Note: the PDK is modified. The flow below ran on IHP SG13G2 with a modified .lib file, in which the cells' delays, pin capacitances and power were randomly rescaled. The results are therefore not those of the original IHP SG13G2. The other PDK files (.lef, .gds, wire RC) are unchanged.

File: config.mk
export PLATFORM = ihp-sg13g2
export DESIGN_NAME = wb_select_stage
export DESIGN_NICKNAME = d
export VERILOG_FILES = /design/src/rtl/wb_select_stage.sv
export SDC_FILE = /design/constraint.sdc
export NUM_CORES = 1
export LEC_CHECK = 0
export ABC_AREA = 0
export BUFFER_PORTS_ARGS = -buffer_cell sg13g2_buf_2
export CAP_MARGIN = 15
export CORE_MARGIN = 25
export CORE_UTILIZATION = 53
export DETAILED_ROUTE_END_ITERATION = 7
export GPL_ROUTABILITY_DRIVEN = 0
export LIB_FILES = /design/modified/sg13g2_stdcell_typ_1p20V_25C.lib
export PLACE_DENSITY_LB_ADDON = 0.2
export SYNTH_ARGS = -nofsm -noshare
export SYNTH_HDL_FRONTEND = slang
export SYNTH_SLANG_ARGS = --single-unit
File: constraint.sdc
create_clock -name clk -period 1.14 [get_ports clk]
set_input_delay 0.171 -clock clk [delete_from_list [all_inputs] [get_ports clk]]
set_output_delay 0.171 -clock clk [all_outputs]
set_load 0.02 [all_outputs]
File: src/rtl/wb_select_stage.sv
// wb_select_stage: registered writeback-select stage feeding the register file.
//
// Selects the write data from one of four sources (ALU, load data, PC+4,
// immediate), extends byte/half loads, and waits on a variable-latency memory
// response before writing. All outputs are registered.
//
// Ports:
//   clk, rst        clock and synchronous active-high reset
//   in_valid        writeback request valid this cycle
//   wb_sel          source select: 0=ALU 1=MEM 2=PC+4 3=IMM
//   alu_result      ALU result
//   pc_plus4        link value
//   imm             immediate
//   rd_addr         destination register
//   reg_write       request actually writes the register file
//   load_size       0=byte 1=half 2,3=word
//   load_unsigned   1=zero-extend, 0=sign-extend
//   byte_off        load address bits [1:0]
//   mem_rdata       memory read data
//   mem_rvalid      mem_rdata valid this cycle
//   flush           abort pending/incoming request
//   rf_we           register-file write enable
//   rf_waddr        register-file write address
//   rf_wdata        register-file write data
//   stall           high while waiting on memory
//   err             one-cycle pulse on load timeout
module wb_select_stage #(
    parameter int unsigned W       = 32,
    parameter int unsigned AW      = 5,
    parameter int unsigned TIMEOUT = 16
) (
    input  logic          clk,
    input  logic          rst,
    input  logic          in_valid,
    input  logic [1:0]    wb_sel,
    input  logic [W-1:0]  alu_result,
    input  logic [W-1:0]  pc_plus4,
    input  logic [W-1:0]  imm,
    input  logic [AW-1:0] rd_addr,
    input  logic          reg_write,
    input  logic [1:0]    load_size,
    input  logic          load_unsigned,
    input  logic [1:0]    byte_off,
    input  logic [W-1:0]  mem_rdata,
    input  logic          mem_rvalid,
    input  logic          flush,
    output logic          rf_we,
    output logic [AW-1:0] rf_waddr,
    output logic [W-1:0]  rf_wdata,
    output logic          stall,
    output logic          err
);

    localparam int unsigned CW = (TIMEOUT > 1) ? $clog2(TIMEOUT) : 1;
    localparam logic [CW-1:0] CntLast = CW'(TIMEOUT - 1);

    typedef enum logic [0:0] {StIdle, StWait} state_e;

    state_e          state_q, state_d;
    logic [CW-1:0]   cnt_q, cnt_d;
    logic [AW-1:0]   lat_rd_q, lat_rd_d;
    logic            lat_rw_q, lat_rw_d;
    logic [1:0]      lat_size_q, lat_size_d;
    logic            lat_uns_q, lat_uns_d;
    logic [1:0]      lat_off_q, lat_off_d;
    logic            rf_we_q, rf_we_d;
    logic [AW-1:0]   rf_waddr_q, rf_waddr_d;
    logic [W-1:0]    rf_wdata_q, rf_wdata_d;
    logic            err_q, err_d;

    // Extension works on the low 32 bits only; upper bits of wider buses are
    // filled with the extension bit.
    function automatic logic [W-1:0] load_ext(input logic [31:0] word,
                                              input logic [1:0]  size,
                                              input logic        uns,
                                              input logic [1:0]  off);
        logic [7:0]   b;
        logic [15:0]  h;
        logic [W-1:0] r;
        case (off)
            2'd0:    b = word[7:0];
            2'd1:    b = word[15:8];
            2'd2:    b = word[23:16];
            default: b = word[31:24];
        endcase
        h = off[1] ? word[31:16] : word[15:0];
        case (size)
            2'd0: begin
                r       = {W{~uns & b[7]}};
                r[7:0]  = b;
            end
            2'd1: begin
                r       = {W{~uns & h[15]}};
                r[15:0] = h;
            end
            default: begin
                r       = {W{~uns & word[31]}};
                r[31:0] = word;
            end
        endcase
        return r;
    endfunction

    logic [W-1:0] src_data;

    always_comb begin
        case (wb_sel)
            2'd2:    src_data = pc_plus4;
            2'd3:    src_data = imm;
            default: src_data = alu_result;
        endcase
    end

    always_comb begin
        state_d    = state_q;
        cnt_d      = cnt_q;
        lat_rd_d   = lat_rd_q;
        lat_rw_d   = lat_rw_q;
        lat_size_d = lat_size_q;
        lat_uns_d  = lat_uns_q;
        lat_off_d  = lat_off_q;
        rf_we_d    = 1'b0;
        rf_waddr_d = rf_waddr_q;
        rf_wdata_d = rf_wdata_q;
        err_d      = 1'b0;

        unique case (state_q)
            StIdle: begin
                if (in_valid && !flush) begin
                    if (wb_sel != 2'd1) begin
                        rf_we_d    = reg_write && (rd_addr != '0);
                        rf_waddr_d = rd_addr;
                        rf_wdata_d = src_data;
                    end else if (mem_rvalid) begin
                        rf_we_d    = reg_write && (rd_addr != '0);
                        rf_waddr_d = rd_addr;
                        rf_wdata_d = load_ext(mem_rdata[31:0], load_size, load_unsigned,
                                              byte_off);
                    end else begin
                        lat_rd_d   = rd_addr;
                        lat_rw_d   = reg_write;
                        lat_size_d = load_size;
                        lat_uns_d  = load_unsigned;
                        lat_off_d  = byte_off;
                        cnt_d      = '0;
                        state_d    = StWait;
                    end
                end
            end
            StWait: begin
                if (flush) begin
                    // Abort drops any same-cycle response silently.
                    state_d = StIdle;
                end else if (mem_rvalid) begin
                    rf_we_d    = lat_rw_q && (lat_rd_q != '0);
                    rf_waddr_d = lat_rd_q;
                    rf_wdata_d = load_ext(mem_rdata[31:0], lat_size_q, lat_uns_q, lat_off_q);
                    state_d    = StIdle;
                end else if (cnt_q == CntLast) begin
                    err_d   = 1'b1;
                    state_d = StIdle;
                end else begin
                    cnt_d = cnt_q + 1'b1;
                end
            end
            default: state_d = StIdle;
        endcase
    end

    always_ff @(posedge clk) begin
        if (rst) begin
            state_q    <= StIdle;
            cnt_q      <= '0;
            lat_rd_q   <= '0;
            lat_rw_q   <= 1'b0;
            lat_size_q <= 2'd0;
            lat_uns_q  <= 1'b0;
            lat_off_q  <= 2'd0;
            rf_we_q    <= 1'b0;
            rf_waddr_q <= '0;
            rf_wdata_q <= '0;
            err_q      <= 1'b0;
        end else begin
            state_q    <= state_d;
            cnt_q      <= cnt_d;
            lat_rd_q   <= lat_rd_d;
            lat_rw_q   <= lat_rw_d;
            lat_size_q <= lat_size_d;
            lat_uns_q  <= lat_uns_d;
            lat_off_q  <= lat_off_d;
            rf_we_q    <= rf_we_d;
            rf_waddr_q <= rf_waddr_d;
            rf_wdata_q <= rf_wdata_d;
            err_q      <= err_d;
        end
    end

    assign rf_we    = rf_we_q;
    assign rf_waddr = rf_waddr_q;
    assign rf_wdata = rf_wdata_q;
    assign err      = err_q;
    assign stall    = (state_q == StWait);

endmodule

File: ihp-sg13g2_excerpts/config.mk
# Excerpt of ihp-sg13g2/config.mk
# The design's config.mk overrides what is set with ?=.
export DONT_USE_CELLS += \
sg13g2_lgcp_1 \
sg13g2_sighold \
sg13g2_slgcp_1 \
sg13g2_dfrbp_2
export IO_PLACER_V ?= Metal2
export IO_PLACER_H ?= Metal3
export MIN_ROUTING_LAYER    ?= Metal2
export MAX_ROUTING_LAYER    ?= Metal5
File: ihp-sg13g2_excerpts/tech.lef
# Excerpt of ihp-sg13g2/lef/sg13g2_tech.lef
LAYER Metal1
  TYPE ROUTING ;
  DIRECTION HORIZONTAL ;
  PITCH 0.42 ;
  WIDTH 0.16 ;
END Metal1
LAYER Metal2
  TYPE ROUTING ;
  DIRECTION VERTICAL ;
  PITCH 0.48 ;
  WIDTH 0.20 ;
END Metal2
LAYER Metal3
  TYPE ROUTING ;
  DIRECTION HORIZONTAL ;
  PITCH 0.42 ;
  WIDTH 0.20 ;
END Metal3
LAYER Metal4
  TYPE ROUTING ;
  DIRECTION VERTICAL ;
  PITCH 0.48 ;
  WIDTH 0.20 ;
END Metal4
LAYER Metal5
  TYPE ROUTING ;
  DIRECTION HORIZONTAL ;
  PITCH 0.42 ;
  WIDTH 0.20 ;
END Metal5
# Excerpt of ihp-sg13g2/lef/sg13g2_stdcell.lef
SITE CoreSite
  CLASS CORE ;
  SIZE 0.48 BY 3.78 ;
END CoreSite
File: ihp-sg13g2_excerpts/setRC.tcl
# Excerpt of ihp-sg13g2/setRC.tcl
# kohm/um and pF/um, for estimates until the routed wires are extracted.
set_layer_rc -layer Metal2 -resistance 2.53519E-03 -capacitance 1.69121E-04
set_layer_rc -layer Metal3 -resistance 1.54329E-03 -capacitance 1.82832E-04
set_layer_rc -layer Metal4 -resistance 6.31424E-04 -capacitance 1.66454E-04
set_layer_rc -layer Metal5 -resistance 6.84051E-04 -capacitance 8.57431E-05
set_wire_rc -signal -resistance 2.07259E-03 -capacitance 1.73072E-04
set_wire_rc -clock -resistance 2.48603E-03 -capacitance 1.44812E-04
File: ihp-sg13g2_excerpts/modified/cells.lib
/* Modified .lib (not the original IHP SG13G2 values) */
/* Excerpt of the modified library that the flow read. It holds, for a selection of cell families,
   the type with the most total area after synthesis of run 1. It also covers part of the worst
   setup path after synthesis of run 1. Some of that path's arcs have their delay table, with only
   the index points near the path's slews and loads. Where several tables fit an arc's edges, the
   slowest sets its delay; tables that set no delay on this path are left out. Further tables are
   examples, with their first few index points only. Everything else is left out. */
/* /design/modified/sg13g2_stdcell_typ_1p20V_25C.lib (modified) */
library (sg13g2_stdcell_typ_1p20V_25C) {
  delay_model : table_lookup;
  capacitive_load_unit (1,pf);
  leakage_power_unit : "1pW";
  time_unit : "1ns";
  voltage_unit : "1V";
  nom_voltage : 1.2;
  power_lut_template (POWER_7x7ds1) {
    variable_1 : input_transition_time;
    variable_2 : total_output_net_capacitance;
  }
  lu_table_template (TIMING_DELAY_7x7ds1) {
    variable_1 : input_net_transition;
    variable_2 : total_output_net_capacitance;
  }
  power_lut_template (passive_POWER_7x1ds1) {
    variable_1 : input_transition_time;
  }
  cell (sg13g2_a21oi_1) {
    area : 9.072;
    cell_leakage_power : 137.372;
    pin (Y) {
      direction : "output";
      function : "!((A1*A2)+B1)";
      internal_power () {
        related_pin : "B1";
        rise_power (POWER_7x7ds1) {
          index_1 ("0.0186, 0.0966");
          index_2 ("0.001, 0.0234, 0.039");
          values ( \
            "0.00196225, 0.00235377, 0.00231765", \
            "0.00191024, 0.00213601, 0.00217803" \
          );
        }
      }
    }
    pin (A1) {
      direction : "input";
      capacitance : 0.00289336;
      rise_capacitance : 0.00286648;
      fall_capacitance : 0.00292024;
    }
    pin (A2) {
      direction : "input";
      capacitance : 0.00292751;
      rise_capacitance : 0.00297199;
      fall_capacitance : 0.00288303;
    }
    pin (B1) {
      direction : "input";
      capacitance : 0.00276316;
      rise_capacitance : 0.00283085;
      fall_capacitance : 0.00269548;
    }
  }
  cell (sg13g2_a22oi_1) {
    area : 10.8486;
    pin (Y) {
      direction : "output";
      function : "!((A1*A2)+(B1*B2))";
      timing () {
        related_pin : "A2";
        timing_sense : negative_unate;
        timing_type : combinational;
        when : "(A1 * B1)";
        cell_fall (TIMING_DELAY_7x7ds1) {
          index_1 ("0.0966, 0.174, 0.3294");
          index_2 ("0.001, 0.0234");
          values ( \
            "0.076214, 0.175263", \
            "0.0961359, 0.206944", \
            "0.124603, 0.259333" \
          );
        }
      }
    }
    pin (A1) {
      direction : "input";
      capacitance : 0.00297947;
      rise_capacitance : 0.00295735;
      fall_capacitance : 0.00300158;
    }
    pin (A2) {
      direction : "input";
      capacitance : 0.00297186;
      rise_capacitance : 0.00302118;
      fall_capacitance : 0.00292256;
    }
    pin (B1) {
      direction : "input";
      capacitance : 0.00291636;
      rise_capacitance : 0.00304805;
      fall_capacitance : 0.00278467;
    }
    pin (B2) {
      direction : "input";
      capacitance : 0.00289477;
      rise_capacitance : 0.00295564;
      fall_capacitance : 0.00283392;
    }
  }
  cell (sg13g2_and2_1) {
    area : 9.072;
    cell_leakage_power : 115.592;
    pin (X) {
      direction : "output";
      function : "(A*B)";
      timing () {
        related_pin : "A";
        timing_sense : positive_unate;
        timing_type : combinational;
        cell_rise (TIMING_DELAY_7x7ds1) {
          index_1 ("0.0186, 0.0966");
          index_2 ("0.001, 0.0234");
          values ( \
            "0.0450823, 0.0918558", \
            "0.0669713, 0.114407" \
          );
        }
      }
    }
    pin (A) {
      direction : "input";
      capacitance : 0.0020849;
      rise_capacitance : 0.00208638;
      fall_capacitance : 0.00208341;
    }
    pin (B) {
      direction : "input";
      capacitance : 0.00207962;
      rise_capacitance : 0.00212339;
      fall_capacitance : 0.00203585;
    }
  }
  cell (sg13g2_buf_1) {
    area : 7.2576;
    cell_leakage_power : 103.698;
    pin (X) {
      direction : "output";
      function : "A";
    }
    pin (A) {
      direction : "input";
      capacitance : 0.00185598;
      rise_capacitance : 0.00188004;
      fall_capacitance : 0.00183192;
    }
  }
  cell (sg13g2_buf_8) {
    area : 23.5872;
    pin (X) {
      direction : "output";
      function : "A";
      timing () {
        related_pin : "A";
        timing_sense : positive_unate;
        timing_type : combinational;
        cell_fall (TIMING_DELAY_7x7ds1) {
          index_1 ("0.0186, 0.0966");
          index_2 ("0.001, 0.1872, 0.312");
          values ( \
            "0.047911, 0.0977238, 0.12487", \
            "0.0761505, 0.126883, 0.154074" \
          );
        }
      }
    }
    pin (A) {
      direction : "input";
      capacitance : 0.00702394;
      rise_capacitance : 0.00714126;
      fall_capacitance : 0.00690663;
    }
  }
  cell (sg13g2_dfrbpq_1) {
    area : 48.9888;
    cell_leakage_power : 290.994;
    pin (Q) {
      direction : "output";
      function : "IQ";
      timing () {
        related_pin : "CLK";
        timing_sense : non_unate;
        timing_type : rising_edge;
        cell_rise (TIMING_DELAY_7x7ds1) {
          index_1 ("0.0186, 0.0966");
          index_2 ("0.001, 0.0234");
          values ( \
            "0.0953503, 0.135149", \
            "0.118269, 0.158418" \
          );
        }
      }
    }
    pin (CLK) {
      direction : "input";
      capacitance : 0.00254811;
      rise_capacitance : 0.0027318;
      fall_capacitance : 0.00233379;
      internal_power () {
        rise_power (passive_POWER_7x1ds1) {
          index_1 ("0.0186, 0.0966, 0.174");
          values ( \
            "0.0102735, 0.00991427, 0.00993882" \
          );
        }
      }
    }
    pin (D) {
      direction : "input";
      capacitance : 0.00130605;
      rise_capacitance : 0.00129677;
      fall_capacitance : 0.00131534;
    }
    pin (RESET_B) {
      direction : "input";
      capacitance : 0.00467973;
      rise_capacitance : 0.00468886;
      fall_capacitance : 0.00467211;
    }
    ff (IQ,IQN) {
      clear : "RESET_B'";
      clocked_on : "CLK";
      next_state : "D";
    }
  }
  cell (sg13g2_inv_1) {
    area : 5.4432;
    cell_leakage_power : 39.692;
    pin (Y) {
      direction : "output";
      function : "!(A)";
      timing () {
        related_pin : "A";
        timing_sense : negative_unate;
        timing_type : combinational;
        cell_rise (TIMING_DELAY_7x7ds1) {
          index_1 ("0.0186, 0.0966");
          index_2 ("0.001, 0.0234, 0.039");
          values ( \
            "0.0141896, 0.0585789, 0.0884145", \
            "0.027485, 0.0878915, 0.118916" \
          );
        }
      }
    }
    pin (A) {
      direction : "input";
      capacitance : 0.00263805;
      rise_capacitance : 0.00268566;
      fall_capacitance : 0.00259045;
    }
  }
  cell (sg13g2_mux2_1) {
    area : 18.144;
    cell_leakage_power : 226.632;
    pin (X) {
      direction : "output";
      function : "(!S*A0)+(S*A1)";
      timing () {
        related_pin : "A0";
        timing_sense : positive_unate;
        timing_type : combinational;
        cell_rise (TIMING_DELAY_7x7ds1) {
          index_1 ("0.0186, 0.0966, 0.174");
          index_2 ("0.001, 0.0234, 0.039");
          values ( \
            "0.0458799, 0.0868911, 0.112669", \
            "0.0665036, 0.107708, 0.133542", \
            "0.0805379, 0.122261, 0.148178" \
          );
        }
      }
      internal_power () {
        related_pin : "S";
        rise_power (POWER_7x7ds1) {
          index_1 ("0.0186, 0.0966");
          index_2 ("0.001, 0.0234");
          values ( \
            "0.00789679, 0.00822791", \
            "0.00781732, 0.00813166" \
          );
        }
      }
    }
    pin (A0) {
      direction : "input";
      capacitance : 0.00222444;
      rise_capacitance : 0.00225841;
      fall_capacitance : 0.00219046;
    }
    pin (A1) {
      direction : "input";
      capacitance : 0.00230769;
      rise_capacitance : 0.00234152;
      fall_capacitance : 0.00227386;
    }
    pin (S) {
      direction : "input";
      capacitance : 0.00404025;
      rise_capacitance : 0.00407727;
      fall_capacitance : 0.00400322;
    }
  }
  cell (sg13g2_nand2_1) {
    area : 7.2576;
    cell_leakage_power : 54.4346;
    pin (Y) {
      direction : "output";
      function : "!(A*B)";
      timing () {
        related_pin : "A";
        timing_sense : negative_unate;
        timing_type : combinational;
        cell_rise (TIMING_DELAY_7x7ds1) {
          index_1 ("0.0186, 0.0966");
          index_2 ("0.001, 0.0234, 0.039");
          values ( \
            "0.0188559, 0.072094, 0.10798", \
            "0.0362756, 0.107496, 0.144662" \
          );
        }
      }
    }
    pin (A) {
      direction : "input";
      capacitance : 0.00251076;
      rise_capacitance : 0.00254705;
      fall_capacitance : 0.00247447;
    }
    pin (B) {
      direction : "input";
      capacitance : 0.00259096;
      rise_capacitance : 0.00269355;
      fall_capacitance : 0.00248837;
    }
  }
  cell (sg13g2_nor2_1) {
    area : 7.2576;
    cell_leakage_power : 99.5082;
    pin (Y) {
      direction : "output";
      function : "!(A+B)";
    }
    pin (A) {
      direction : "input";
      capacitance : 0.00291905;
      rise_capacitance : 0.00289169;
      fall_capacitance : 0.00294641;
    }
    pin (B) {
      direction : "input";
      capacitance : 0.0028023;
      rise_capacitance : 0.00287306;
      fall_capacitance : 0.00273153;
    }
  }
  cell (sg13g2_nor2b_2) {
    area : 12.7008;
    pin (Y) {
      direction : "output";
      function : "!(A+!B_N)";
      timing () {
        related_pin : "B_N";
        timing_sense : positive_unate;
        timing_type : combinational;
        cell_fall (TIMING_DELAY_7x7ds1) {
          index_1 ("0.0186, 0.0966");
          index_2 ("0.001, 0.0468, 0.078");
          values ( \
            "0.0595422, 0.11031, 0.14102", \
            "0.090814, 0.142474, 0.173242" \
          );
        }
      }
    }
    pin (A) {
      direction : "input";
      capacitance : 0.00544478;
      rise_capacitance : 0.00559486;
      fall_capacitance : 0.00529472;
    }
    pin (B_N) {
      direction : "input";
      capacitance : 0.00257325;
      rise_capacitance : 0.00261602;
      fall_capacitance : 0.00253048;
    }
  }
  cell (sg13g2_o21ai_1) {
    area : 9.072;
    cell_leakage_power : 75.984;
    pin (Y) {
      direction : "output";
      function : "!((A1+A2)*B1)";
      timing () {
        related_pin : "B1";
        timing_sense : negative_unate;
        timing_type : combinational;
        when : "(!A1 * A2)";
        cell_fall (TIMING_DELAY_7x7ds1) {
          index_1 ("0.0186, 0.0966, 0.174, 0.3294");
          index_2 ("0.001, 0.0234, 0.039");
          values ( \
            "0.0296165, 0.121658, 0.183994", \
            "0.0497791, 0.159958, 0.223232", \
            "0.0604858, 0.192698, 0.260265", \
            "0.0741841, 0.243185, 0.322307" \
          );
        }
      }
    }
    pin (A1) {
      direction : "input";
      capacitance : 0.00293325;
      rise_capacitance : 0.00301384;
      fall_capacitance : 0.00285266;
    }
    pin (A2) {
      direction : "input";
      capacitance : 0.00290632;
      rise_capacitance : 0.00306896;
      fall_capacitance : 0.00274368;
    }
    pin (B1) {
      direction : "input";
      capacitance : 0.00279238;
      rise_capacitance : 0.00287067;
      fall_capacitance : 0.00271409;
    }
  }
  cell (sg13g2_or3_1) {
    area : 12.7008;
    cell_leakage_power : 128.019;
    pin (X) {
      direction : "output";
      function : "(A+B+C)";
      timing () {
        related_pin : "A";
        timing_sense : positive_unate;
        timing_type : combinational;
        cell_rise (TIMING_DELAY_7x7ds1) {
          index_1 ("0.0186, 0.0966");
          index_2 ("0.001, 0.0234");
          values ( \
            "0.0387338, 0.0793182", \
            "0.0632652, 0.104086" \
          );
        }
      }
    }
    pin (A) {
      direction : "input";
      capacitance : 0.00254235;
      rise_capacitance : 0.00255271;
      fall_capacitance : 0.00253199;
    }
    pin (B) {
      direction : "input";
      capacitance : 0.00247708;
      rise_capacitance : 0.00251309;
      fall_capacitance : 0.00244106;
    }
    pin (C) {
      direction : "input";
      capacitance : 0.00235502;
      rise_capacitance : 0.0024494;
      fall_capacitance : 0.00226064;
    }
  }
  cell (sg13g2_tiehi) {
    area : 7.2576;
    cell_leakage_power : 34.8397;
    pin (L_HI) {
      direction : "output";
      function : "1";
    }
  }
  cell (sg13g2_xor2_1) {
    area : 14.5152;
    cell_leakage_power : 175.576;
    pin (X) {
      direction : "output";
      function : "(A^B)";
      timing () {
        related_pin : "A";
        timing_sense : non_unate;
        timing_type : combinational;
        cell_rise (TIMING_DELAY_7x7ds1) {
          index_1 ("0.0186, 0.0966, 0.174");
          index_2 ("0.001, 0.0234, 0.039");
          values ( \
            "0.0458064, 0.14872, 0.219206", \
            "0.0681249, 0.174538, 0.245253", \
            "0.081783, 0.196271, 0.267578" \
          );
        }
      }
    }
    pin (A) {
      direction : "input";
      capacitance : 0.00666451;
      rise_capacitance : 0.00674383;
      fall_capacitance : 0.00658518;
    }
    pin (B) {
      direction : "input";
      capacitance : 0.00595731;
      rise_capacitance : 0.00605145;
      fall_capacitance : 0.00586316;
    }
  }
}
(results with the modified .lib)
[The excerpt's cells in the synthesized netlist of run 1]
Cells by type
  dfrbpq_1: number 55, area 2694.4 µm²
  mux2_1: number 39, area 707.6 µm²
  a21oi_1: number 61, area 553.4 µm²
  o21ai_1: number 53, area 480.8 µm²
  nand2_1: number 65, area 471.7 µm²
  a22oi_1: number 35, area 379.7 µm²
  buf_1: number 43, area 312.1 µm²
  and2_1: number 31, area 281.2 µm²
  nor2_1: number 35, area 254.0 µm²
  or3_1: number 10, area 127.0 µm²
  inv_1: number 12, area 65.3 µm²
  nor2b_2: number 4, area 50.8 µm²
  buf_8: number 1, area 23.6 µm²
  xor2_1: number 1, area 14.5 µm²
  tiehi: number 1, area 7.3 µm²
  other types (17): number 210, area 2331.5 µm²
  all cells: number 656, area 8755.0 µm²

[Slew, load and delay along the worst setup path after synthesis of run 1]
Ideal clock, no wire load.
Start of the path
  path kind: input port to flip-flop
  input arrival: 0.1710 ns
Arc by arc
  nor2b_2: arc B_N to Y, transitions fall to fall, input transition 0.0000 ns, fanout 1, load 0.0069 pF, cell delay 0.0586 ns
  buf_8: arc A to X, transitions fall to fall, input transition 0.0240 ns, fanout 7, load 0.0219 pF, cell delay 0.0554 ns
  o21ai_1: arc A2 to Y, transitions fall to rise, input transition 0.0182 ns, fanout 5, load 0.0131 pF, cell delay 0.1396 ns
  a22oi_1: arc A2 to Y, transitions rise to fall, input transition 0.1586 ns, fanout 1, load 0.0028 pF, cell delay 0.1011 ns
  a221oi_1: arc A2 to Y, transitions fall to rise, input transition 0.0577 ns, fanout 1, load 0.0029 pF, cell delay 0.1460 ns
  o21ai_1: arc B1 to Y, transitions rise to fall, input transition 0.1029 ns, fanout 1, load 0.0056 pF, cell delay 0.0738 ns
  a21oi_2: arc A1 to Y, transitions fall to rise, input transition 0.0572 ns, fanout 1, load 0.0013 pF, cell delay 0.0541 ns
End of the path
  arrival: 0.7996 ns
  data required time: 1.0654 ns
  setup slack: 0.2658 ns

(results with the modified .lib)
==> flow_metrics.tcl, run 1 <==
set metrics [dict create \
    status "completed" \
    taps 0 \
    path_common_cell "o21ai_1" \
    synthCells 656 \
    grt_max_degree 9 \
    clk_latency_ns 0.18 \
    yosysUniqueCellTypes 32 \
    drv_fanout 0 \
    viasPerCell 6.53 \
    fin_area_um2 10900 \
    grt_usage_pct 11.8 \
    portBuffers 185 \
    cts_root_buf "buf_4" \
    core_um2 15900 \
    ir_drop_mv 4.06 \
    cts_buffer_depth 2 \
    dp.cells 903 \
    worst_hold_path_type "in -> reg" \
    clk_pin_slew_ns 0.04 \
    area_delta_synth_final_pct 24.3 \
    postCtsSetupBuffers 0 \
    layout-drive-gt1-share_pct 23.2 \
    slew_headroom_pct 90.2 \
    maxSlewViolCount 0 \
    numCtsBuffers 9 \
    cap_violations 0 \
    yosys.area.top_type "dfrbpq_1" \
    dp_hpwl_um 23900 \
    antenna_found_initial 0 \
    syn_avg_cell_area_um2 13.3 \
    grt.overflow.total 0 \
    synth_warnings 1 \
    ant_nets 0 \
    row_count 33 \
    final_cells 913 \
    grt_first_pass_wirelength_um 41400 \
    die_area_um2 31900 \
    synth_top_area_share_pct 30.8 \
    leakage_nw 260 \
    p_per_area_nw_per_um2 372 \
    cts_sinks 55 \
    path_buf_inv 1 \
    critPathRequiredTime_ns 1.25 \
    wl_um 28300 \
    crit_slowest_cell "dfrbpq_1" \
    critPathTopFamily "compound AO/OA/AOI/OAI gates" \
    synthTopCellsByArea "dfrbpq_1 (31%), mux2_1 (8.1%), a21oi_1 (6.3%), a221oi_1 (5.8%), o21ai_1 (5.5%)" \
    synth.cell_area_um2 8760 \
    fin_skew_ns 0.00909 \
    drt_iter0_drc 529 \
    finalCritPeriodShare_pct 89.1 \
    cts_resized 0 \
    num-nets-final 1060 \
    die_w_um 179 \
    drtPass1Iterations 5 \
    cts_tree "done" \
    avgRoutedWirePerCell_um 31.0 \
    insertedDiodeCount 0 \
    ys_seq_elements 55 \
    htree_levels 3 \
    ys_seq_area_share_pct 30.8 \
    post_dp_cell_area_um2 10700 \
    crit_path_max_fanout 7 \
    die_h_um 179 \
    setup_tns_ns 0 \
    worstSetupPathType "reg -> reg" \
    end_kind "flop" \
    cp.arrival_ns 1.12 \
    total_power_mw 4.04 \
    drcViolationCount 0 \
    fmax_ghz 0.984 \
    post-route-min-period_ns 1.02 \
    start_kind "flop" \
    num_vias 5958 \
    hold_viol_final 0 \
    crit_chain "mux2_1 > and3_1 > a221oi_1 > o21ai_1 > buf_1 > o21ai_1 > nand3_1" \
    fin_util_pct 68.3 \
    grt_pass1_vias 5766 \
    ios 186 \
    initial_core_util_pct 55.0 \
    slowest_delay_ns 0.16 \
    worst_slew_pin_slew_ns 0.246 \
    holdBufCountCts 0 \
    rsz0062_at_grt "false" \
    finalSetupViolations 0 \
]
[cell usage after synthesis, drive strengths merged]
cell,count
xor2,1
dfrbpq,55
inv,12
nand2,65
nor4,4
a22oi,35
and2,31
or2,8
nor2b,29
nor2,39
nor3,15
o21ai,53
and3,2
nand2b,15
mux2,40
a21oi,65
nand4,4
or3,10
buf,73
nand3b,4
tiehi,1
nand3,38
a221oi,35
a21o,22
[routing by layer]
metal	wire, um	share of wire [%]	track usage (%)
Metal5	48	0.17	0
Metal4	2280	8.1	0.703
Metal3	12300	44	17.8
Metal2	13700	48	30.2
[worst paths after layout]
check / from / to / depth (start not counted) / slack (ns)
min reg2reg: rf_wdata[7] / rf_wdata[7] / 2 / 0.19
max: lat_off_q[1] / rf_wdata[16] / 7 / 0.12
min: reg_write / lat_rw_q / 3 / 0.14
max reg2reg: lat_off_q[1] / rf_wdata[16] / 7 / 0.12
[sequential cells by signal, indices dropped and copies added, names as in the netlist]
name,count
lat_rd_q,5
err,1
lat_uns_q,1
rf_waddr,5
lat_rw_q,1
cnt_q,4
rf_wdata,32
rf_we,1
lat_off_q,2
lat_size_q,2
stall,1
[where the power goes]
group	internal (mW)	total [mW]	switching (mW)
clock	0.167	0.623	0.456
sequential	2.54	2.58	0.0355
combinational	0.308	0.842	0.534
total	3.02	4.04	1.03
[metrics by stage]
stage,worst slack [ns],hold slack [ns]
3_3_place_gp,0.122,0.178
6_report,0.124,0.140
5_1_grt,0.0333,0.127
3_5_place_dp,0.0750,0.183
4_1_cts,0.139,0.127
2_1_floorplan,0.266,0.178
[cells in the final DEF, fill, tap and decap left out, drive strengths merged, types with 2 or more instances in the layout]
cell type    n
a21o        22
a21oi       65
a221oi      35
a22oi       35
and2        31
and3         2
buf        275
dfrbpq      55
inv         13
mux2        40
nand2       65
nand2b      15
nand3       38
nand3b       4
nand4        4
nor2        39
nor2b       29
nor3        15
nor4         4
o21ai       53
or2          8
or3         10
tiehi       55
[final cells by class]
cell class	count	area, um^2
clock buffer	9	131
clock inverter	1	5.44
fill	867	5050
inverter	12	65.3
multi-input combinational	515	5310
sequential	55	2690
tie	55	399
timing repair buffer	266	2280
[logic make-up (layout without fill, tap and decap cells)]
family / after synthesis / count (layout) / share of synthesized area (%)
flops: 55 / 55 / 30.8
other cells: 1 / 55 / 0.0829
xor+xnor: 1 / 1 / 0.166
mux: 40 / 40 / 8.31
compound gates: 210 / 210 / 25.8
buf+inv: 85 / 288 / 8.50
simple gates: 264 / 264 / 26.4
[worst min-delay path, stage by stage]
cell and delay, ns:
buf_2 0.05, nand2_1 0.03, a21oi_1 0.05
Power figures use the tool's default switching activity.
==> inputs of run 2 (changes only) <==
BUFFER_PORTS_ARGS = unset   (was -buffer_cell sg13g2_buf_2)
CORE_UTILIZATION = 60   (was 53)
DONT_BUFFER_PORTS = 1   (was unset)
(results with the modified .lib)
==> flow_metrics.tcl, run 2 (synthesized netlist as in run 1, its figures left out) <==
set metrics [dict create \
    critPathRequiredTime_ns 1.24 \
    fin_skew_ns 0.00921 \
    power.switching_uw 845 \
    num_vias 5113 \
    largest_reg_flops 32 \
    cts_resized 0 \
    avgRoutedWirePerCell_um 36.2 \
    clk_pin_slew_ns 0.05 \
    cts_sinks 55 \
    rsz0062_at_grt "false" \
    sw_frac_of_total_pct 22.5 \
    wl_metal2_um 11600 \
    grt_pass1_vias 4811 \
    ir_drop_mv 6.98 \
    area_delta_synth_final_pct 3.05 \
    layout_commonest_cell "nand2_1" \
    worstSetupPathType "reg -> reg" \
    worst_hold_path_type "in -> reg" \
    total_power_mw 3.76 \
    pwr-share-comb_pct 13.6 \
    maxSlewViolCount 0 \
    status "completed" \
    grt.overflow.total 0 \
    cap_violations 0 \
    finalCritPeriodShare_pct 87.9 \
    cts_tree "done" \
    drt_iter0_drc 525 \
    most-common-layout-cells "nand2_1 (65), a21oi_1 (61), dfrbpq_1 (55), tiehi (55), o21ai_1 (53)" \
    die_h_um 171 \
    slew_headroom_pct 90.2 \
    ant_nets 0 \
    viasPerCell 7.27 \
    setup_tns_ns 0 \
    path_buf_inv 2 \
    drv_fanout 0 \
    postCtsSetupBuffers 0 \
    nFillCells 774 \
    leakage_nw 235 \
    worst_slew_pin_slew_ns 0.245 \
    wl_metal4_um 1720 \
    crit_slowest_cell "a221oi_1" \
    power_frac_seq_pct 70.4 \
    critPathTopFamily "compound AO/OA/AOI/OAI gates" \
    p_per_area_nw_per_um2 417 \
    post-route-min-period_ns 1.00 \
    cts_buffer_depth 2 \
    end_kind "flop" \
    start_kind "flop" \
    portBuffers 0 \
    antenna_found_initial 0 \
    crit_path_max_fanout 7 \
    finalSetupViolations 0 \
    hold_viol_final 0 \
    insertedDiodeCount 0 \
    initial_core_util_pct 62.3 \
    drcViolationCount 0 \
    grt_max_degree 43 \
    clkPwrFrac_pct 16.0 \
    slowest_delay_ns 0.16 \
    layout-drive-gt1-share_pct 3.98 \
    dp_hpwl_um 21300 \
    p_int_mw 2.92 \
    die_area_um2 29200 \
    numCtsBuffers 9 \
    die_w_um 171 \
    grt_usage_pct 11.5 \
    cts_root_buf "buf_4" \
    grt_first_pass_wirelength_um 36700 \
    holdBufCountCts 0 \
    taps 0 \
    num-nets-final 850 \
    drtPass1Iterations 5 \
    metal3RoutedLength_um 11900 \
    core_um2 14100 \
    ios 186 \
    fmax_ghz 0.997 \
    clk_latency_ns 0.17 \
    row_count 31 \
    htree_levels 3 \
    crit_chain "buf_1 > buf_1 > nor2b_1 > a21o_1 > a221oi_1 > a221oi_1 > o21ai_1 > a21oi_1" \
    wl_um 25400 \
    cp.arrival_ns 1.11 \
]
[run 2: metal layers]
layer / up-vias / GRT usage, % / part of all wire, %
Metal1: 2424 / - / -
Metal5: - / 0.0734 / 0.78
Metal3: 335 / 19.3 / 47
Metal2: 2334 / 26.9 / 46
Metal4: 20 / 0.358 / 6.8
[run 2: stage by stage]
| step | cell area [um^2] | hold slack [ns] | instances | worst slack [ns] | util (%) |
|---|---|---|---|---|---|
| final | 9020 | 0.0372 | 703 | 0.137 | 64.2 |
| after global routing | 9020 | 0.0352 | 703 | 0.0777 | 64.2 |
| after CTS | 9020 | 0.0413 | 703 | 0.177 | 64.2 |
| after detailed placement | 8890 | 0.193 | 693 | 0.161 | 63.2 |
| after global placement | 8890 | 0.190 | 693 | 0.139 | 63.2 |
| after floorplan | 9150 | 0.178 | 710 | 0.266 | - |
[run 2: power groups by stage]
stage | clock [mW] | sequential (mW) | combinational (mW)
after floorplan | 0 | 2.65 | 0.437
after global placement | 0 | 2.68 | 0.477
after detailed placement | 0 | 2.69 | 0.491
after CTS | 0.610 | 2.66 | 0.494
after global routing | 0.662 | 2.66 | 0.564
final | 0.601 | 2.65 | 0.513
[run 2: cell type report]
cell class	count	area [um^2]	area share, %
multi-input cells	515	5310	58.9
clock buffers	9	131	1.45
repair buffers	56	417	4.62
clock inverters	1	5.44	0.0603
inverters	12	65.3	0.724
tie cells	55	399	4.42
flip-flops and latches	55	2690	29.9
[run 2: path summary, 6_finish.rpt]
| kind | from | end | slack [ns] | depth (start not counted) |
|---|---|---|---|---|
| max | lat_off_q[1] | rf_wdata[5] | 0.14 | 8 |
| min | rst | rf_wdata[4] | 0.04 | 1 |
| max reg2reg | lat_off_q[1] | rf_wdata[5] | 0.14 | 8 |
| min reg2reg | cnt_q[3] | cnt_q[3] | 0.20 | 2 |
